$ cat src/rtl/ysyx_2022040010_div_pkg.sv
// Shared types and constants for the RV64M divide unit.
package ysyx_2022040010_div_pkg;

    typedef enum logic [1:0] {
        ST_IDLE = 2'd0,
        ST_CALC = 2'd1,
        ST_FIX  = 2'd2,
        ST_DONE = 2'd3
    } div_state_e;

    localparam int unsigned DIV_ITER_64 = 64;
    localparam int unsigned DIV_ITER_32 = 32;

    localparam logic [63:0] MIN_NEG_64      = 64'h8000_0000_0000_0000;
    // Most negative 32-bit value as it appears after sign extension.
    localparam logic [63:0] MIN_NEG_32_SEXT = 64'hFFFF_FFFF_8000_0000;

    function automatic logic [63:0] sext32(input logic [31:0] x);
        return {{32{x[31]}}, x};
    endfunction

endpackage

$ cat src/rtl/ysyx_2022040010_add.sv
// 64-bit adder with carry in/out; alu_32 selects a 32-bit add with sign-extended sum.
module ysyx_2022040010_add (
    input  logic [63:0] a,
    input  logic [63:0] b,
    input  logic        in_c,
    input  logic        alu_32,
    output logic [63:0] sum,
    output logic        out_c
);

    logic [64:0] s64;
    logic [32:0] s32;

    always_comb begin
        s64 = {1'b0, a} + {1'b0, b} + {64'd0, in_c};
        s32 = {1'b0, a[31:0]} + {1'b0, b[31:0]} + {32'd0, in_c};
        if (alu_32) begin
            sum   = {{32{s32[31]}}, s32[31:0]};
            out_c = s32[32];
        end else begin
            sum   = s64[63:0];
            out_c = s64[64];
        end
    end

endmodule

$ cat src/rtl/ysyx_2022040010_div.sv
// Multi-cycle restoring radix-2 divider for DIV/DIVU/REM/REMU and their W forms.
// One quotient bit per CALC cycle; sign correction happens in a single FIX cycle.
module ysyx_2022040010_div
    import ysyx_2022040010_div_pkg::*;
#(
    parameter int unsigned XLEN = 64
) (
    input  logic            clk,
    input  logic            rst_n,
    input  logic            div_valid,
    output logic            div_ready,
    input  logic            div_signed,
    input  logic            div_rem,
    input  logic            div_32,
    input  logic [XLEN-1:0] dividend,
    input  logic [XLEN-1:0] divisor,
    input  logic            flush,
    output logic            out_valid,
    input  logic            out_ready,
    output logic [XLEN-1:0] result
);

    div_state_e      state;
    logic [XLEN-1:0] rem_q;
    logic [XLEN-1:0] quo_q;
    logic [XLEN-1:0] dvs_q;
    logic [6:0]      cnt;
    logic            q_neg;
    logic            r_neg;
    logic            is_32;
    logic            is_rem;

    logic            accept;
    logic [XLEN-1:0] a_ext, b_ext, abs_a, abs_b;
    logic            a_neg, b_neg;
    logic            is_zero, is_ovf;
    logic [XLEN-1:0] spec_res;

    assign accept = div_valid && div_ready && !flush;

    // Operand preparation and special-case detection, evaluated on the accept cycle.
    always_comb begin
        if (div_32) begin
            a_ext = div_signed ? sext32(dividend[31:0]) : {32'd0, dividend[31:0]};
            b_ext = div_signed ? sext32(divisor[31:0])  : {32'd0, divisor[31:0]};
        end else begin
            a_ext = dividend;
            b_ext = divisor;
        end
        a_neg   = div_signed & a_ext[XLEN-1];
        b_neg   = div_signed & b_ext[XLEN-1];
        abs_a   = a_neg ? (~a_ext + 64'd1) : a_ext;
        abs_b   = b_neg ? (~b_ext + 64'd1) : b_ext;
        is_zero = (b_ext == '0);
        is_ovf  = div_signed && (b_ext == '1) &&
                  (a_ext == (div_32 ? MIN_NEG_32_SEXT : MIN_NEG_64));
        if (is_zero) begin
            if (div_rem) spec_res = div_32 ? sext32(dividend[31:0]) : dividend;
            else         spec_res = '1;
        end else begin
            spec_res = div_rem ? '0 : a_ext;
        end
    end

    // Trial subtract: partial - divisor via partial + ~divisor + 1.
    logic [XLEN:0]   partial;
    logic [XLEN-1:0] diff;
    logic            carry;
    logic            ge;

    assign partial = {rem_q, quo_q[XLEN-1]};

    ysyx_2022040010_add u_add (
        .a      (partial[XLEN-1:0]),
        .b      (~dvs_q),
        .in_c   (1'b1),
        .alu_32 (1'b0),
        .sum    (diff),
        .out_c  (carry)
    );

    assign ge = partial[XLEN] | carry;

    logic [XLEN-1:0] q_fix, r_fix, sel, fix_res;

    always_comb begin
        q_fix   = q_neg ? (~quo_q + 64'd1) : quo_q;
        r_fix   = r_neg ? (~rem_q + 64'd1) : rem_q;
        sel     = is_rem ? r_fix : q_fix;
        fix_res = is_32 ? sext32(sel[31:0]) : sel;
    end

    always_ff @(posedge clk or negedge rst_n) begin
        if (!rst_n) begin
            state     <= ST_IDLE;
            div_ready <= 1'b1;
            out_valid <= 1'b0;
            result    <= '0;
            rem_q     <= '0;
            quo_q     <= '0;
            dvs_q     <= '0;
            cnt       <= '0;
            q_neg     <= 1'b0;
            r_neg     <= 1'b0;
            is_32     <= 1'b0;
            is_rem    <= 1'b0;
        end else if (flush) begin
            state     <= ST_IDLE;
            div_ready <= 1'b1;
            out_valid <= 1'b0;
        end else begin
            case (state)
                ST_IDLE: begin
                    if (accept) begin
                        div_ready <= 1'b0;
                        is_32     <= div_32;
                        is_rem    <= div_rem;
                        q_neg     <= a_neg ^ b_neg;
                        r_neg     <= a_neg;
                        if (is_zero || is_ovf) begin
                            state     <= ST_DONE;
                            out_valid <= 1'b1;
                            result    <= spec_res;
                        end else begin
                            state <= ST_CALC;
                            rem_q <= '0;
                            // W forms are left-justified so the same 64-step shifter serves both widths.
                            quo_q <= div_32 ? {abs_a[31:0], 32'd0} : abs_a;
                            dvs_q <= abs_b;
                            cnt   <= div_32 ? 7'(DIV_ITER_32) : 7'(DIV_ITER_64);
                        end
                    end
                end
                ST_CALC: begin
                    rem_q <= ge ? diff : partial[XLEN-1:0];
                    quo_q <= {quo_q[XLEN-2:0], ge};
                    cnt   <= cnt - 7'd1;
                    if (cnt == 7'd1) state <= ST_FIX;
                end
                ST_FIX: begin
                    state     <= ST_DONE;
                    out_valid <= 1'b1;
                    result    <= fix_res;
                end
                ST_DONE: begin
                    if (out_ready) begin
                        state     <= ST_IDLE;
                        out_valid <= 1'b0;
                        div_ready <= 1'b1;
                    end
                end
                default: state <= ST_IDLE;
            endcase
        end
    end

endmodule
$ cat config.mk
export PLATFORM = asap7
export DESIGN_NAME = ysyx_2022040010_div
export DESIGN_NICKNAME = d
export VERILOG_FILES = /design/src/rtl/ysyx_2022040010_div_pkg.sv /design/src/rtl/ysyx_2022040010_add.sv /design/src/rtl/ysyx_2022040010_div.sv
export SDC_FILE = /design/constraint.sdc
export NUM_CORES = 1
export LEC_CHECK = 0
export BUFFER_PORTS_ARGS = -buffer_cell BUFx2_ASAP7_75t_R
export CAP_MARGIN = 20
export CELL_PAD_IN_SITES_DETAIL_PLACEMENT = 0
export CELL_PAD_IN_SITES_GLOBAL_PLACEMENT = 1
export CORE_MARGIN = 3
export CORE_UTILIZATION = 50
export CORNER = BC
export CTS_BUF_LIST = BUFx16f_ASAP7_75t_R
export DETAILED_ROUTE_END_ITERATION = 8
export PLACE_DENSITY_LB_ADDON = 0.1
export SYNTH_ARGS = -nofsm -noshare
export SYNTH_HDL_FRONTEND = slang
export SYNTH_HIERARCHICAL = 1
export SYNTH_MINIMUM_KEEP_SIZE = 0
export SYNTH_SLANG_ARGS = --single-unit
$ cat constraint.sdc
# times in ps, capacitances in fF
create_clock -name clk -period 690 [get_ports clk]
set_clock_uncertainty 5 [all_clocks]
set_input_delay 0 -clock clk [delete_from_list [all_inputs] [get_ports clk]]
set_output_delay 0 -clock clk [all_outputs]
set_load 1 [all_outputs]
Word level (Yosys, flattened, before mapping). Index checks and enable logic that the tools add are counted.

Output and inout bits: 66. Flip-flop bits (word level): 271. Input port bits: 136. Word-level logic and storage cells: 107.

Bitwise gates (word level): 11. Reductions and logical operators: 19. $add $sub $neg: 7. Eq/ne operators: 13. Multiplexer cells: 45.

Operators with widths (count): 64-bit 2-to-1 mux (22); 64-bit case mux with 2 select lines (3); 64-bit NOT (5); 64-bit by 1-bit adder with 64-bit output (second input constant) (4); 64-bit by 64-bit adder with 65-bit output (1); 65-bit by 1-bit adder with 65-bit output (second input constant) (1); 64-bit equality test (1); 64-bit equality test (second input constant) (1); 64-bit logical NOT (1); 63-bit 2-to-1 mux (1); 7-bit 2-to-1 mux (3); 4-bit AND reduction (4); 7-bit case mux with 2 select lines (1); 3-bit != test (second input constant) (4); 2-bit 2-to-1 mux (5); 3-bit AND reduction (3); 2-bit case mux with 4 select lines (1); 7-bit by 1-bit equality test with 1-bit output (second input constant) (1); 1-bit 2-to-1 mux (7); 7-bit by 1-bit subtractor with 7-bit output (second input constant) (1); 2-bit != test (second input constant) (3); 2-bit equality test (second input constant) (2); 1-bit logical AND (4); 2-bit nonzero test (2); other kinds (12) (14).

Longest topological paths before layout. Gate-level depths: netlist (run 1).

Depth after elaboration: 10. Gate-level depth with buffers: 18.

Cells and area by module. The synthesis (run 1) kept the hierarchy.

Modules (own cells, without submodules): ysyx_2022040010_div (cells each 2810, times used 1, area an instance 354.615 sq um); ysyx_2022040010_add (cells each 905, times used 1, area an instance 99.946 sq um).

Least setup slack after synthesis (run 1). Ideal clock, no wire load.

Path type: register -> register. Start point: reg quo_q[63]. End point: reg rem_q[9]. Data arrival time: 389.4 ps. Setup slack: 280.8 ps. Clock period less this slack: 409.2 ps. Path buffers: 2. Setup time: 14.8 ps. Stages on the path, launching flop included: 19. Path through: DFFASRHQNx1 -> INVx1 -> FAx1 -> INVx1 -> FAx1 -> INVx1 -> AO221x1 -> AO32x1 -> OA211x2 -> OR4x1 -> AO21x1 -> AO22x1 -> INVx1 -> BUFx2 -> BUFx2 -> AND3x1 -> AO21x1 -> AND3x1 -> AO21x1.

Word-level cells in the longest chain between the ends: 5.

RTL lines: start: declaration (RTL line ysyx_2022040010_div.sv:25) `logic [XLEN-1:0] quo_q;`; start signal: assignment (RTL line ysyx_2022040010_div.sv:128) `quo_q <= div_32 ? {abs_a[31:0], 32'd0} : abs_a;`; start signal: assignment (RTL line ysyx_2022040010_div.sv:136) `quo_q <= {quo_q[XLEN-2:0], ge};`; 64-bit by 64-bit adder with 65-bit output (RTL line ysyx_2022040010_add.sv:15) `s64 = {1'b0, a} + {1'b0, b} + {64'd0, in_c};`; 65-bit by 1-bit adder with 65-bit output (RTL line ysyx_2022040010_add.sv:15); named net carry (RTL line ysyx_2022040010_div.sv:68) `logic carry;`; 1-bit bitwise OR (RTL line ysyx_2022040010_div.sv:82) `assign ge = partial[XLEN] | carry;`; 64-bit 2-to-1 mux (RTL line ysyx_2022040010_div.sv:135) `rem_q <= ge ? diff : partial[XLEN-1:0];`; 64-bit case mux with 2 select lines (RTL line ysyx_2022040010_div.sv:112) `case (state)`; end signal: assignment (RTL line ysyx_2022040010_div.sv:135); end: declaration (RTL line ysyx_2022040010_div.sv:24) `logic [XLEN-1:0] rem_q;`.

The timed path passes the listed nets, and every way through them passes these cells. A chain may end at the register's enable or synchronous reset.

Final worst setup path (run 1).
Start point: reg rem_q[5]. End point: reg quo_q[0].

Word-level cells in the longest chain between the ends: 4.

RTL lines (RTL line): 64-bit by 64-bit adder with 65-bit output (ysyx_2022040010_add.sv:15); 65-bit by 1-bit adder with 65-bit output (ysyx_2022040010_add.sv:15); named net carry (ysyx_2022040010_div.sv:68); 1-bit bitwise OR (ysyx_2022040010_div.sv:82); 64-bit case mux with 2 select lines (ysyx_2022040010_div.sv:112).

The timed path passes the listed nets, and every way through them passes these cells.

==> impl_results.html, run 1 <==
<table>
<tr><th>Metric</th><th>Value</th></tr>
<tr><th colspan="2">Critical path</th></tr>
<tr><td>Critical path buffer and inverter count</td><td>4</td></tr>
<tr><td>Critical Setup Path Class</td><td>flip-flop to flip-flop</td></tr>
<tr><td>Type of destination of the critical path</td><td>flip-flop</td></tr>
<tr><td>CP startpoint kind</td><td>flip-flop</td></tr>
<tr><td>Critical Path, Cell by Cell</td><td>INVx1 -&gt; XOR2x2 -&gt; AND4x1 -&gt; AO32x1 -&gt; OA211x2 -&gt; OR4x1 -&gt; AO21x1 -&gt; AO22x1 -&gt; INVx1 -&gt; NAND2x2 -&gt; AO221x1 -&gt; BUFx2 -&gt; OA21x2 -&gt; BUFx2</td></tr>
<tr><td>Largest fanout on the critical path</td><td>65</td></tr>
<tr><td>Max incr delay on CP</td><td>67 ps</td></tr>
<tr><td>Gate family responsible for the most delay along the worst path</td><td>compound AO/OA/AOI/OAI gates</td></tr>
<tr><td>Critical path data required time</td><td>737 ps</td></tr>
<tr><td>Reg2Reg Launch Point</td><td>rem_q[5]</td></tr>
<tr><td>Critical path depth</td><td>14</td></tr>
<tr><td>Cell with the biggest individual delay on the critical path</td><td>NAND2x2_ASAP7_75t_R</td></tr>
<tr><td>Launching instance or port of the critical path</td><td>rem_q[5]</td></tr>
<tr><td>Critical path arrival</td><td>547 ps</td></tr>
<tr><td>Worst reg2reg path depth</td><td>14</td></tr>
<tr><th colspan="2">Outcome</th></tr>
<tr><td>Status</td><td>complete, no violations</td></tr>
<tr><th colspan="2">CTS</th></tr>
<tr><td>Clk pin slew, worst setup/hold paths</td><td>15 ps</td></tr>
<tr><td>Number of buffers created by CTS</td><td>18</td></tr>
<tr><td>CTS Root Buffer Type</td><td>BUFx16f_ASAP7_75t_R</td></tr>
<tr><td># resized after CTS</td><td>0</td></tr>
<tr><td>Largest buffer count on any clock path</td><td>3</td></tr>
<tr><td>Clock tree sinks</td><td>271</td></tr>
<tr><td>TritonCTS clock tree</td><td>built</td></tr>
<tr><td>Clock latency on the worst-skew pair</td><td>65 ps</td></tr>
<tr><td>Number of post-CTS setup repair buffers</td><td>0</td></tr>
<tr><td>Number of levels the H-tree was split into</td><td>1</td></tr>
<tr><th colspan="2">STA</th></tr>
<tr><td>Min Clock Period, post-route</td><td>500 ps</td></tr>
<tr><td>Final max-slew violation count</td><td>0</td></tr>
<tr><td>RSZ-0062 raised after global routing</td><td>no</td></tr>
<tr><td>Worst Max-Slew Pin Slew</td><td>292 ps</td></tr>
<tr><td>Period utilisation layout</td><td>0.724</td></tr>
<tr><td>Fmax</td><td>2000 MHz</td></tr>
<tr><td>Final count of negative-setup-slack endpoints</td><td>0</td></tr>
<tr><td>Endpoints failing hold</td><td>0</td></tr>
<tr><td>Headroom to the max-slew limit</td><td>0.0860</td></tr>
<tr><td>Setup TNS</td><td>0 ps</td></tr>
<tr><th colspan="2">Floorplan</th></tr>
<tr><td>Starting utilization of the core area</td><td>0.509</td></tr>
<tr><td>Floorplan core area</td><td>893 µm²</td></tr>
<tr><td>Area enclosed by the die boundary</td><td>1310 µm²</td></tr>
<tr><td>Die outline width</td><td>36.2 µm</td></tr>
<tr><td># rows</td><td>110</td></tr>
<tr><td>Chip height</td><td>36.2 µm</td></tr>
<tr><td>Number of primary I/O pins</td><td>202</td></tr>
<tr><th colspan="2">Place</th></tr>
<tr><td>I/O Buffers</td><td>201</td></tr>
<tr><td>Last weighted congestion value of the routability-driven placer</td><td>0.664</td></tr>
<tr><td>Hpwl dp</td><td>12500 µm</td></tr>
<tr><td>Number of placed instances with taps included</td><td>4229</td></tr>
<tr><td>Placed inst area</td><td>472 µm²</td></tr>
<tr><th colspan="2">Yosys</th></tr>
<tr><td>Sequential element share of the synthesized area</td><td>0.226</td></tr>
<tr><td>Cell type with the largest total area after synthesis</td><td>DFFASRHQNx1_ASAP7_75t_R</td></tr>
<tr><td>FFs w/ async S/R, synth</td><td>1.00</td></tr>
<tr><td>Count of warnings emitted by yosys</td><td>33</td></tr>
<tr><td>Number of instances in the synthesized netlist</td><td>3715</td></tr>
<tr><td>Most frequently used flop master after synthesis</td><td>DFFASRHQNx1_ASAP7_75t_R</td></tr>
<tr><td>Largest cells by area after synthesis</td><td>DFFASRHQNx1_ASAP7_75t_R 23%, AO21x1_ASAP7_75t_R 11%, AND3x1_ASAP7_75t_R 6.2%</td></tr>
<tr><td>Cell area after synthesis</td><td>455 µm²</td></tr>
<tr><td>Avg Cell Area, Syn</td><td>0.122 µm²</td></tr>
<tr><td>Distinct cells, synth</td><td>55</td></tr>
<tr><td>Register bit total from synthesis</td><td>271</td></tr>
<tr><td>Area share of the largest cell type after synthesis</td><td>0.226</td></tr>
<tr><td>Commonest cells in the synthesized netlist</td><td>549 x AO21x1_ASAP7_75t_R, 320 x AND3x1_ASAP7_75t_R, 271 x DFFASRHQNx1_ASAP7_75t_R, 226 x AND2x2_ASAP7_75t_R, 222 x INVx1_ASAP7_75t_R</td></tr>
<tr><td>Dominant cell by count in the synthesized netlist</td><td>AO21x1_ASAP7_75t_R</td></tr>
<tr><th colspan="2">Routing</th></tr>
<tr><td>Count of unresolved DRC violations after routing</td><td>0</td></tr>
<tr><td>Initial DRC count</td><td>1276</td></tr>
<tr><td>Routed vias</td><td>41800</td></tr>
<tr><td>Wire length after detailed routing</td><td>16200 µm</td></tr>
<tr><td>Average detailed-routed wire length per instance</td><td>3.48 µm</td></tr>
<tr><td>Number of vias per cell</td><td>8.95</td></tr>
<tr><td>Final antenna-violating net count</td><td>0</td></tr>
<tr><td>TritonRoute pass-1 iters</td><td>6</td></tr>
<tr><th colspan="2">Final layout</th></tr>
<tr><td>Area of all placed cells without fillers</td><td>509 µm²</td></tr>
<tr><td>Area of combinational cells with multiple inputs</td><td>321 µm²</td></tr>
<tr><td>P&amp;R area growth vs syn</td><td>12.0%</td></tr>
<tr><td>Post-Route Utilization</td><td>0.570</td></tr>
<tr><td>Number of diodes</td><td>0</td></tr>
<tr><td>Fraction of layout cells with a size suffix above 1</td><td>0.402</td></tr>
<tr><td>Fin cells</td><td>4666</td></tr>
<tr><td>Sequential standard cell area</td><td>103 µm²</td></tr>
<tr><td>Count of filler cells inserted in the layout</td><td>5193</td></tr>
<tr><td>Final nets</td><td>4516</td></tr>
<tr><th colspan="2">Min path</th></tr>
<tr><td>Worst hold-check path type</td><td>primary input to flip-flop</td></tr>
<tr><td>Worst hold path stage count</td><td>6</td></tr>
<tr><td>Launch point of the worst hold path</td><td>dividend[20]</td></tr>
<tr><th colspan="2">Job</th></tr>
<tr><td>Max_cap viols</td><td>0</td></tr>
<tr><th colspan="2">Pwr</th></tr>
<tr><td>Total power density per cell area</td><td>9070 nW/µm²</td></tr>
<tr><td>Final total power</td><td>0.00462 W</td></tr>
<tr><td>Worst IR Drop VDD</td><td>0.00367 V</td></tr>
<tr><td>Pleak</td><td>320 nW</td></tr>
<tr><th colspan="2">GRT</th></tr>
<tr><td>Pin count of the biggest net entering global routing</td><td>94</td></tr>
<tr><td>Via count of the first global-routing pass</td><td>34100</td></tr>
<tr><td>All-layer global routing usage</td><td>0.141</td></tr>
<tr><td>Global-route wire length before repair</td><td>22600 µm</td></tr>
<tr><td>Overflow left after global routing</td><td>0</td></tr>
</table>
==> kinds of logic after synthesis <==
logic type                 after synthesis  share of synthesized area
xor gates and xnor gates               312                      0.110
buffers and inverters                  484                     0.0672
adders and majority gates               80                     0.0234
other                                    2                   0.000192
AOI/OAI and AO/OA                     1255                      0.303
and+or+nand+nor                       1311                      0.270
DFF                                    271                      0.226
==> per-stage QoR <==
step	setup WS (ps)	hold slack [ps]
after floorplan	281	-30.8
after CTS	216	0.0154
final	190	5.58
after detailed placement	210	11.1
after global placement	215	12.9
after global routing	182	3.56
==> timing repair <==
action,4_1_cts,5_1_grt
hold buffers,404,0
setup endpoints to repair,0,0
endpoints found under the hold margin,278,0
==> final cells by class <==
| class | instances | area share |
|---|---|---|
| flip-flops and latches | 271 | 0.202 |
| repair buffers | 633 | 0.0933 |
| multi-input cells | 2958 | 0.631 |
| well taps | 276 | 0.0158 |
| inverters | 222 | 0.0191 |
| tie cells | 274 | 0.0235 |
| clock buffers | 18 | 0.0113 |
| clock inverters | 14 | 0.00384 |
==> flip-flops by register name, indices dropped and copies added (netlist names) <==
register and count:
quo_q 64, cnt 7, is_rem 1, dvs_q 64, rem_q 64, state 2
q_neg 1, r_neg 1, div_ready 1, out_valid 1, result 64, is_32 1
==> power by group <==
group          internal, W  switching [W]
logic              0.00143        0.00139
clock network     0.000253       0.000256
registers         0.000857       0.000429
total              0.00254        0.00207
==> layer usage <==
layer	track usage	vias up	wire, µm
M2	0.338	23100	5780
M4	0.0842	269	3140
M7	0	-	0
M1	-	14600	-
M3	0.248	3814	6920
M6	0	0	9
M5	0.0207	10	383
==> layout by cell type, fill, tap and decap left out, types with 102 or more instances in the layout <==
master / instances
AND4x1_ASAP7_75t_R: 152
AND2x2_ASAP7_75t_R: 226
OA21x2_ASAP7_75t_R: 208
TIEHIx1_ASAP7_75t_R: 272
AND3x1_ASAP7_75t_R: 320
BUFx2_ASAP7_75t_R: 604
AO21x1_ASAP7_75t_R: 549
AO221x1_ASAP7_75t_R: 102
INVx1_ASAP7_75t_R: 221
DFFASRHQNx1_ASAP7_75t_R: 271
XOR2x2_ASAP7_75t_R: 153
NAND2x1_ASAP7_75t_R: 163
XNOR2x2_ASAP7_75t_R: 158
OR3x1_ASAP7_75t_R: 118
==> path summary, 6_finish.rpt <==
path / to / slack, ps
max: quo_q[0] / 190
min: quo_q[52] / 6
max reg2reg: quo_q[0] / 190
min reg2reg: result[30] / 34
max in group asynchronous: result[25] / 521
min in group asynchronous: dvs_q[19] / 11
==> worst min-delay path, stage by stage <==
cell                 delay, ps
BUFx2_ASAP7_75t_R           10
BUFx2_ASAP7_75t_R           13
BUFx2_ASAP7_75t_R           15
XNOR2x2_ASAP7_75t_R         19
OA211x2_ASAP7_75t_R         19
OAI22x1_ASAP7_75t_R          7
Note: power is estimated with default switching activity, not from simulation.
==> run 2, diff against run 1 <==
ABC_AREA = 1   (was not set)
clock period = 512 ps   (was 690 ps; I/O delays follow)
==> run 2 against run 1 <==
- the flow now finishes with violations (slew limit)
- largest cell class unchanged
- combinational power increased by 80%
- design area increased by 26%
- hold slack got worse by 1.2 ps
- count of clock-buffer cells in the layout increased by 3
- critical path type unchanged
- fmax increased by 14%
- critical path depth increased by 2
- die area increased by 23%
- wire length increased by 9.7%
- power increased by 60%
==> impl_results.html, run 2 <==
<table>
<tr><th>Metric</th><th>Value</th></tr>
<tr><th colspan="2">Outcome</th></tr>
<tr><td>Status</td><td>finished, violations left</td></tr>
<tr><td>Failing checks</td><td>slew limit</td></tr>
<tr><th colspan="2">Floorplan</th></tr>
<tr><td>Die outline width</td><td>40.0 µm (+11%)</td></tr>
<tr><td>Area enclosed by the die boundary</td><td>1600 µm² (+23%)</td></tr>
<tr><td>Starting utilization of the core area</td><td>0.506 (-0.00333)</td></tr>
<tr><td>Chip height</td><td>40.0 µm (+11%)</td></tr>
<tr><td># rows</td><td>125 (+14%)</td></tr>
<tr><td>Number of primary I/O pins</td><td>202 (unchanged)</td></tr>
<tr><td>Floorplan core area</td><td>1150 µm² (+28%)</td></tr>
<tr><th colspan="2">Job</th></tr>
<tr><td>Max_cap viols</td><td>0 (unchanged)</td></tr>
<tr><th colspan="2">STA</th></tr>
<tr><td>Worst Max-Slew Pin Slew</td><td>332 ps (+39.7 ps)</td></tr>
<tr><td>RSZ-0062 raised after global routing</td><td>no</td></tr>
<tr><td>Headroom to the max-slew limit</td><td>-0.0382 (-0.124)</td></tr>
<tr><td>Period utilisation layout</td><td>0.855 (+0.130)</td></tr>
<tr><td>Final count of negative-setup-slack endpoints</td><td>0 (unchanged)</td></tr>
<tr><td>Post-route worst setup slack</td><td>74.4 ps (-116 ps)</td></tr>
<tr><td>Endpoints failing hold</td><td>0 (unchanged)</td></tr>
<tr><td>Setup TNS</td><td>0 ps (unchanged)</td></tr>
<tr><td>Fmax</td><td>2290 MHz (+14%)</td></tr>
<tr><td>Final max-slew violation count</td><td>22 (+22)</td></tr>
<tr><td>Min Clock Period, post-route</td><td>438 ps (-62.3 ps)</td></tr>
<tr><th colspan="2">Critical path</th></tr>
<tr><td>Gate family responsible for the most delay along the worst path</td><td>compound AO/OA/AOI/OAI gates</td></tr>
<tr><td>Internal reg-to-reg setup slack</td><td>74 ps (-116 ps)</td></tr>
<tr><td>Critical path depth</td><td>16 (+2)</td></tr>
<tr><td>CP startpoint kind</td><td>flip-flop</td></tr>
<tr><td>Type of destination of the critical path</td><td>flip-flop</td></tr>
<tr><td>Critical path data required time</td><td>561 ps (-176 ps)</td></tr>
<tr><td>Reg-to-reg endpoint</td><td>rem_q[2]</td></tr>
<tr><td>Critical path arrival</td><td>486 ps (-61 ps)</td></tr>
<tr><td>Max incr delay on CP</td><td>50 ps (-17 ps)</td></tr>
<tr><td>Critical path buffer and inverter count</td><td>4 (unchanged)</td></tr>
<tr><td>Reg2Reg Launch Point</td><td>quo_q[63]</td></tr>
<tr><td>Launching instance or port of the critical path</td><td>quo_q[63]</td></tr>
<tr><td>Largest fanout on the critical path</td><td>64 (-1.5%)</td></tr>
<tr><td>Setup crit end</td><td>rem_q[2]</td></tr>
<tr><td>Critical Setup Path Class</td><td>flip-flop to flip-flop</td></tr>
<tr><td>Worst reg2reg path depth</td><td>16 (+2)</td></tr>
<tr><td>Critical Path, Cell by Cell</td><td>INVx1 -&gt; FAx1 -&gt; INVx1 -&gt; FAx1 -&gt; OAI21x1 -&gt; AOI21x1 -&gt; OAI21x1 -&gt; AO21x1 -&gt; NAND2x1 -&gt; NAND2x1 -&gt; INVx1 -&gt; BUFx3 -&gt; AO21x1 -&gt; OA211x2 -&gt; NAND3x1 -&gt; NAND2x1</td></tr>
<tr><td>Cell with the biggest individual delay on the critical path</td><td>DFFASRHQNx1_ASAP7_75t_R</td></tr>
<tr><th colspan="2">Final layout</th></tr>
<tr><td>Fraction of layout cells with a size suffix above 1</td><td>0.242 (-0.159)</td></tr>
<tr><td>Final nets</td><td>6080 (+35%)</td></tr>
<tr><td>Commonest cells after routing, fill and taps aside</td><td>1016 x NAND2x1_ASAP7_75t_R, 750 x NOR2x1_ASAP7_75t_R, 665 x BUFx2_ASAP7_75t_R, 548 x INVx1_ASAP7_75t_R, 466 x OAI21x1_ASAP7_75t_R</td></tr>
<tr><td>Number of diodes</td><td>0 (unchanged)</td></tr>
<tr><td>Leading cell type in the layout, fill and taps excluded</td><td>NAND2x1_ASAP7_75t_R</td></tr>
<tr><td>P&amp;R area growth vs syn</td><td>10.8%</td></tr>
<tr><th colspan="2">GRT</th></tr>
<tr><td>Global-route wire length before repair</td><td>25600 µm (+13%)</td></tr>
<tr><td>Pin count of the biggest net entering global routing</td><td>84 (-11%)</td></tr>
<tr><td>Overflow left after global routing</td><td>0 (unchanged)</td></tr>
<tr><td>All-layer global routing usage</td><td>0.128 (-0.0124)</td></tr>
<tr><td>Via count of the first global-routing pass</td><td>42300 (+24%)</td></tr>
<tr><th colspan="2">Yosys</th></tr>
<tr><td>Count of warnings emitted by yosys</td><td>33 (unchanged)</td></tr>
<tr><td>Register bit total from synthesis</td><td>271 (unchanged)</td></tr>
<tr><td>Commonest cells in the synthesized netlist</td><td>1016 x NAND2x1_ASAP7_75t_R, 752 x NOR2x1_ASAP7_75t_R, 550 x INVx1_ASAP7_75t_R, 466 x OAI21x1_ASAP7_75t_R, 453 x AOI21x1_ASAP7_75t_R</td></tr>
<tr><td>Number of instances in the synthesized netlist</td><td>5184 (+40%)</td></tr>
<tr><td>Dominant cell by count in the synthesized netlist</td><td>NAND2x1_ASAP7_75t_R</td></tr>
<tr><td>Sequential element share of the synthesized area</td><td>0.177 (-0.0487)</td></tr>
<tr><td>Cell area after synthesis</td><td>579 µm² (+27%)</td></tr>
<tr><td>Cell type with the largest total area after synthesis</td><td>DFFASRHQNx1_ASAP7_75t_R</td></tr>
<tr><td>Distinct cells, synth</td><td>44 (-20%)</td></tr>
<tr><td>Most frequently used flop master after synthesis</td><td>DFFASRHQNx1_ASAP7_75t_R</td></tr>
<tr><td>Area share of the largest cell type after synthesis</td><td>0.177 (-0.0487)</td></tr>
<tr><td>Avg Cell Area, Syn</td><td>0.112 µm² (-8.6%)</td></tr>
<tr><td>FFs w/ async S/R, synth</td><td>1.00 (unchanged)</td></tr>
<tr><td>Largest cells by area after synthesis</td><td>DFFASRHQNx1_ASAP7_75t_R 18%, NAND2x1_ASAP7_75t_R 15%, NOR2x1_ASAP7_75t_R 11%</td></tr>
<tr><th colspan="2">CTS</th></tr>
<tr><td>Largest buffer count on any clock path</td><td>3 (unchanged)</td></tr>
<tr><td>Number of levels the H-tree was split into</td><td>1 (unchanged)</td></tr>
<tr><td>CTS Root Buffer Type</td><td>BUFx16f_ASAP7_75t_R</td></tr>
<tr><td># resized after CTS</td><td>0 (unchanged)</td></tr>
<tr><td>Number of buffers created by CTS</td><td>20 (+2)</td></tr>
<tr><td>TritonCTS clock tree</td><td>built</td></tr>
<tr><td>Clock latency on the worst-skew pair</td><td>64 ps (about the same)</td></tr>
<tr><td>Clock tree sinks</td><td>271 (unchanged)</td></tr>
<tr><td>Clk pin slew, worst setup/hold paths</td><td>13 ps (-2 ps)</td></tr>
<tr><th colspan="2">Routing</th></tr>
<tr><td>M4 routed wirelength</td><td>1680 µm (-47%)</td></tr>
<tr><td>Routed vias</td><td>47900 (+15%)</td></tr>
<tr><td>TritonRoute pass-1 iters</td><td>4 (-2)</td></tr>
<tr><td>Average detailed-routed wire length per instance</td><td>2.84 µm (-18%)</td></tr>
<tr><td>Wire length after detailed routing</td><td>17800 µm (+9.7%)</td></tr>
<tr><td>Routed length on M3</td><td>9190 µm (+33%)</td></tr>
<tr><td>Final antenna-violating net count</td><td>0 (unchanged)</td></tr>
<tr><td>Count of unresolved DRC violations after routing</td><td>0 (unchanged)</td></tr>
<tr><td>Wire length the detailed router placed on M2</td><td>6340 µm (+9.6%)</td></tr>
<tr><td>Initial DRC count</td><td>870 (-32%)</td></tr>
<tr><td>Number of vias per cell</td><td>7.64 (-15%)</td></tr>
<tr><th colspan="2">Place</th></tr>
<tr><td>Worst slack, placed</td><td>90.6 ps (-120 ps)</td></tr>
<tr><td>I/O Buffers</td><td>201 (unchanged)</td></tr>
<tr><td>Hpwl dp</td><td>14500 µm (+16%)</td></tr>
<tr><td>Last weighted congestion value of the routability-driven placer</td><td>0.653 (-1.7%)</td></tr>
<tr><th colspan="2">Min path</th></tr>
<tr><td>Worst hold-check path type</td><td>primary input to asynchronous set/reset pin</td></tr>
<tr><th colspan="2">Pwr</th></tr>
<tr><td>Relative contribution of combinational cells to total power</td><td>0.689 (+0.078)</td></tr>
<tr><td>Worst IR Drop VDD</td><td>0.00548 V (+49%)</td></tr>
<tr><td>Switching Share</td><td>0.533 (+0.0833)</td></tr>
<tr><td>Clock power frac</td><td>0.099 (-0.011)</td></tr>
<tr><td>Total power density per cell area</td><td>11500 nW/µm² (+27%)</td></tr>
<tr><td>Pleak</td><td>392 nW (+22%)</td></tr>
<tr><td>Switching power of the nets</td><td>0.00394 W (+90%)</td></tr>
<tr><td>Internal Pwr Total</td><td>0.00345 W (+36%)</td></tr>
<tr><td>Relative contribution of sequential cells to total power</td><td>0.212 (-0.067)</td></tr>
</table>
-- run 2: cell count changes in the layout (fill, tap and decap cells not counted), sizes merged, moves of 127 or more --
cell   previous run  this run
NAND2           164      1028
NOR2             73       762
OAI21            73       466
AOI21            78       453
INV             233       568
AO21            559       318
AND3            321        93
NAND3            11       196
AND4            153        26
-- run 2: power by group through the flow --
stage	registers (W)	clock network (W)	logic, W
global placement	0.00156	0	0.00483
floorplan	0.00141	0	0.00428
detailed placement	0.00156	0	0.00484
global route	0.00158	0.000763	0.00526
CTS	0.00155	0.000739	0.00503
finish	0.00157	0.000733	0.00509
-- run 2: kinds of logic after synthesis --
group,count (synthesis),share of synthesized area
and+or+nand+nor,2351,0.387
AOI/OAI and AO/OA,1443,0.274
buffers and inverters,822,0.0798
xor gates and xnor gates,292,0.0808
DFF,271,0.177
adders and majority gates,3,0.000931
other,2,0.000151
-- run 2: tightest hold or removal path: stages --
cell and delay [ps]:
BUFx2_ASAP7_75t_R 10, BUFx2_ASAP7_75t_R 11, BUFx2_ASAP7_75t_R 11, BUFx5_ASAP7_75t_R 14, BUFx2_ASAP7_75t_R 15, BUFx3_ASAP7_75t_R 35
-- run 2: worst min path at each step --
| stage | from | end | slack [ps] |
|---|---|---|---|
| after floorplan | rst_n | div_ready | -31 |
| after global placement | rst_n | cnt[1] | 7 |
| after detailed placement | rst_n | cnt[1] | 5 |
| after CTS | dividend[26] | quo_q[26] | 0.3 |
| after global routing | dividend[26] | quo_q[26] | 6 |
| final | rst_n | rem_q[11] | 4 |
-- run 2: layout make-up --
class | instances | area, µm²
fill | 6905 | 504
sequential | 271 | 103
tie | 274 | 12.0
clock inverter | 14 | 1.52
inverter | 556 | 24.5
tap | 313 | 9.13
timing repair buffer | 730 | 55.0
clock buffer | 21 | 6.74
multi-input combinational | 4089 | 431
-- run 2: metrics by stage --
stage                util  power, W  cell area [µm²]  hold slack [ps]  cells
global placement    0.524   0.00639              600             6.68   5768
CTS                 0.560   0.00733              642            0.254   6268
finish              0.560   0.00739              642             4.42   6268
floorplan               -   0.00569              591            -30.8   5456
global route        0.560   0.00760              642             5.77   6268
detailed placement  0.524   0.00641              600             4.83   5768
-- run 2: what timing repair did --
item	in CTS	in global routing
hold buffers	465	0
hold endpoints to repair	351	0
setup buffers	0	0
-- run 2: layer usage --
metal  track usage  part of all wire  vias up
M1               -                 -    18000
M2           0.277              0.36    26900
M3           0.281              0.52     2655
M4          0.0310             0.094      293
M5          0.0265             0.034        2
M6               0                 0        2
M7               0           0.00022        -
==> run 3, diff against run 2 <==
CORE_UTILIZATION = 30   (was 50)
clock period = 557 ps   (was 512 ps; I/O delays follow)
==> run 3 against run 2 <==
- the flow still finishes with violations (slew limit)
- die area increased by 56%
- combinational power is 6.5% lower
- worst setup slack improved by 36 ps
- non-clock buffer count is 87 higher
- hold slack better by 4.6 ps
- clock power shrank 7.1%
- critical path depth decreased by 1
- global-route usage fell by 3.1 points
- largest power group unchanged
- highest routed layer is now M6
==> impl_results.html, run 3 (synthesized netlist as in run 2, its figures left out) <==
<table>
<tr><th>Metric</th><th>Value</th></tr>
<tr><th colspan="2">Outcome</th></tr>
<tr><td>Status</td><td>finished, violations left</td></tr>
<tr><td>Failing checks</td><td>slew limit</td></tr>
<tr><th colspan="2">CTS</th></tr>
<tr><td>Clock latency on the worst-skew pair</td><td>67 ps (+3 ps)</td></tr>
<tr><td>CTS Root Buffer Type</td><td>BUFx16f_ASAP7_75t_R</td></tr>
<tr><td>Clk pin slew, worst setup/hold paths</td><td>13 ps (about the same)</td></tr>
<tr><td>Clock tree sinks</td><td>271 (unchanged)</td></tr>
<tr><td># resized after CTS</td><td>0 (unchanged)</td></tr>
<tr><td>Number of buffers created by CTS</td><td>21 (+5.0%)</td></tr>
<tr><td>TritonCTS clock tree</td><td>built</td></tr>
<tr><td>Number of post-CTS setup repair buffers</td><td>0 (unchanged)</td></tr>
<tr><td>Number of levels the H-tree was split into</td><td>1 (unchanged)</td></tr>
<tr><td>Largest buffer count on any clock path</td><td>3 (unchanged)</td></tr>
<tr><td>Hold buffer count at CTS</td><td>550 (+18%)</td></tr>
<tr><th colspan="2">Place</th></tr>
<tr><td>Hpwl dp</td><td>17200 µm (+19%)</td></tr>
<tr><td>I/O Buffers</td><td>201 (unchanged)</td></tr>
<tr><td>Last weighted congestion value of the routability-driven placer</td><td>0.607 (-6.9%)</td></tr>
<tr><th colspan="2">Routing</th></tr>
<tr><td>Final antenna-violating net count</td><td>0 (unchanged)</td></tr>
<tr><td>Count of unresolved DRC violations after routing</td><td>0 (unchanged)</td></tr>
<tr><td>Routed vias</td><td>47200 (-1.4%)</td></tr>
<tr><td>Number of vias per cell</td><td>7.32 (-4.1%)</td></tr>
<tr><td>Wire length after detailed routing</td><td>20900 µm (+17%)</td></tr>
<tr><td>TritonRoute pass-1 iters</td><td>4 (unchanged)</td></tr>
<tr><td>Average detailed-routed wire length per instance</td><td>3.24 µm (+14%)</td></tr>
<tr><td>Initial DRC count</td><td>509 (-41%)</td></tr>
<tr><th colspan="2">STA</th></tr>
<tr><td>Fmax</td><td>2240 MHz (-2.1%)</td></tr>
<tr><td>Final count of negative-setup-slack endpoints</td><td>0 (unchanged)</td></tr>
<tr><td>Setup TNS</td><td>0 ps (unchanged)</td></tr>
<tr><td>Final max-slew violation count</td><td>24 (+9.1%)</td></tr>
<tr><td>Worst Max-Slew Pin Slew</td><td>330 ps (-2.69 ps)</td></tr>
<tr><td>Worst hold-check slack</td><td>9.04 ps (+4.63 ps)</td></tr>
<tr><td>Headroom to the max-slew limit</td><td>-0.0298 (+0.00840)</td></tr>
<tr><td>Min Clock Period, post-route</td><td>447 ps (+9.34 ps)</td></tr>
<tr><td>Endpoints failing hold</td><td>0 (unchanged)</td></tr>
<tr><td>Period utilisation layout</td><td>0.802 (-0.0523)</td></tr>
<tr><td>RSZ-0062 raised after global routing</td><td>no</td></tr>
<tr><th colspan="2">Critical path</th></tr>
<tr><td>Critical path arrival</td><td>500 ps (+14 ps)</td></tr>
<tr><td>CP startpoint kind</td><td>flip-flop</td></tr>
<tr><td>Critical Setup Path Class</td><td>flip-flop to flip-flop</td></tr>
<tr><td>Type of destination of the critical path</td><td>flip-flop</td></tr>
<tr><td>Critical path data required time</td><td>610 ps (+50 ps)</td></tr>
<tr><td>Largest fanout on the critical path</td><td>65 (+1.6%)</td></tr>
<tr><th colspan="2">Pwr</th></tr>
<tr><td>Internal Pwr Total</td><td>0.00321 W (-7.0%)</td></tr>
<tr><td>Relative contribution of sequential cells to total power</td><td>0.211 (about the same)</td></tr>
<tr><td>Worst IR Drop VDD</td><td>0.00448 V (-18%)</td></tr>
<tr><td>Final total power</td><td>0.00690 W (-6.7%)</td></tr>
<tr><td>Relative contribution of combinational cells to total power</td><td>0.691 (+0.002)</td></tr>
<tr><td>Total power density per cell area</td><td>10600 nW/µm² (-8.0%)</td></tr>
<tr><td>Switching power of the nets</td><td>0.00369 W (-6.4%)</td></tr>
<tr><td>Switching Share</td><td>0.534 (+0.00165)</td></tr>
<tr><td>Pleak</td><td>397 nW (+1.4%)</td></tr>
<tr><td>Clock power frac</td><td>0.099 (about the same)</td></tr>
<tr><th colspan="2">Final layout</th></tr>
<tr><td>Count of filler cells inserted in the layout</td><td>10300 (+49%)</td></tr>
<tr><td>Final nets</td><td>6168 (+1.4%)</td></tr>
<tr><td>P&amp;R area growth vs syn</td><td>12.4%</td></tr>
<tr><td>Number of diodes</td><td>0 (unchanged)</td></tr>
<tr><td>Commonest cells after routing, fill and taps aside</td><td>1016 x NAND2x1_ASAP7_75t_R, 750 x NOR2x1_ASAP7_75t_R, 750 x BUFx2_ASAP7_75t_R, 549 x INVx1_ASAP7_75t_R, 466 x OAI21x1_ASAP7_75t_R</td></tr>
<tr><td>Leading cell type in the layout, fill and taps excluded</td><td>NAND2x1_ASAP7_75t_R</td></tr>
<tr><td>Fraction of layout cells with a size suffix above 1</td><td>0.253 (+0.0110)</td></tr>
<tr><th colspan="2">GRT</th></tr>
<tr><td>Global-route wire length before repair</td><td>29000 µm (+14%)</td></tr>
<tr><td>Via count of the first global-routing pass</td><td>42600 (+0.85%)</td></tr>
<tr><td>Pin count of the biggest net entering global routing</td><td>73 (-13%)</td></tr>
<tr><td>All-layer global routing usage</td><td>0.0971 (-0.0311)</td></tr>
<tr><td>Overflow left after global routing</td><td>0 (unchanged)</td></tr>
<tr><th colspan="2">Floorplan</th></tr>
<tr><td>Number of primary I/O pins</td><td>202 (unchanged)</td></tr>
<tr><td># rows</td><td>161 (+29%)</td></tr>
<tr><td>Die outline width</td><td>50.0 µm (+25%)</td></tr>
<tr><td>Chip height</td><td>50.0 µm (+25%)</td></tr>
<tr><td>Floorplan core area</td><td>1910 µm² (+66%)</td></tr>
<tr><td>Starting utilization of the core area</td><td>0.304 (-0.202)</td></tr>
<tr><td>Area enclosed by the die boundary</td><td>2500 µm² (+56%)</td></tr>
<tr><th colspan="2">Job</th></tr>
<tr><td>Max_cap viols</td><td>0 (unchanged)</td></tr>
<tr><th colspan="2">Min path</th></tr>
<tr><td>Worst hold-check path type</td><td>primary input to flip-flop</td></tr>
</table>
run 3: power by group through the flow:
stage	clock network, W	logic [W]	registers [W]
2_1_floorplan	0	0.00394	0.00129
3_3_place_gp	0	0.00455	0.00146
3_5_place_dp	0	0.00455	0.00146
4_1_cts	0.000697	0.00476	0.00145
5_1_grt	0.000717	0.00497	0.00148
6_report	0.000681	0.00476	0.00145
run 3: layout make-up:
cell class                 instances  area, µm²  share of cell area
clock buffer                      21       6.74              0.0103
sequential                       271        103               0.158
tap                              403       11.8              0.0180
tie                              274       12.0              0.0184
timing repair buffer             817       61.8              0.0948
inverter                         556       24.5              0.0377
clock inverter                    16       1.39             0.00213
multi-input combinational       4089        431               0.661
run 3: metrics by stage:
step           area, µm²  setup WS [ps]   util  cells
2_1_floorplan        591            199      -   5456
4_1_cts              652            119  0.341   6447
5_1_grt              652           96.0  0.341   6447
3_5_place_dp         603            101  0.316   5860
6_report             652            110  0.341   6447
3_3_place_gp         603           98.5  0.316   5859
run 3: worst max-delay path, cell delays in order, from the launching register on:
cell and delay (ps):
DFFASRHQNx1_ASAP7_75t_R 60, INVx1_ASAP7_75t_R 42, XOR2x2_ASAP7_75t_R 36, NAND2x1_ASAP7_75t_R 19
NOR2x1_ASAP7_75t_R 24, NAND2x1_ASAP7_75t_R 23, NOR2x1_ASAP7_75t_R 22, AO21x1_ASAP7_75t_R 20
NAND2x1_ASAP7_75t_R 13, NAND2x1_ASAP7_75t_R 7, INVx1_ASAP7_75t_R 9, NAND2x1_ASAP7_75t_R 7
BUFx3_ASAP7_75t_R 41, OA211x2_ASAP7_75t_R 49, NAND3x1_ASAP7_75t_R 15, NAND2x1_ASAP7_75t_R 9
run 3: worst paths after layout:
kind                                   start          to  slack, ps  cells after the start
worst max-delay path               rem_q[42]    rem_q[2]        110                     15
worst min-delay path            dividend[24]   quo_q[24]          9                      7
worst max register to register     rem_q[42]    rem_q[2]        110                     15
worst min register to register    result[26]  result[26]         34                      1
max in group asynchronous              rst_n    rem_q[4]        397                      7
min in group asynchronous              rst_n   dvs_q[44]         15                      7
run 3: metal layers:
metal,up-vias,track usage,wire length (µm)
M1,18200,-,-
M6,0,0,1
M7,-,0,0
M5,4,0.0137,473
M4,191,0.0228,1300
M3,1600,0.212,10600
M2,27300,0.218,8460
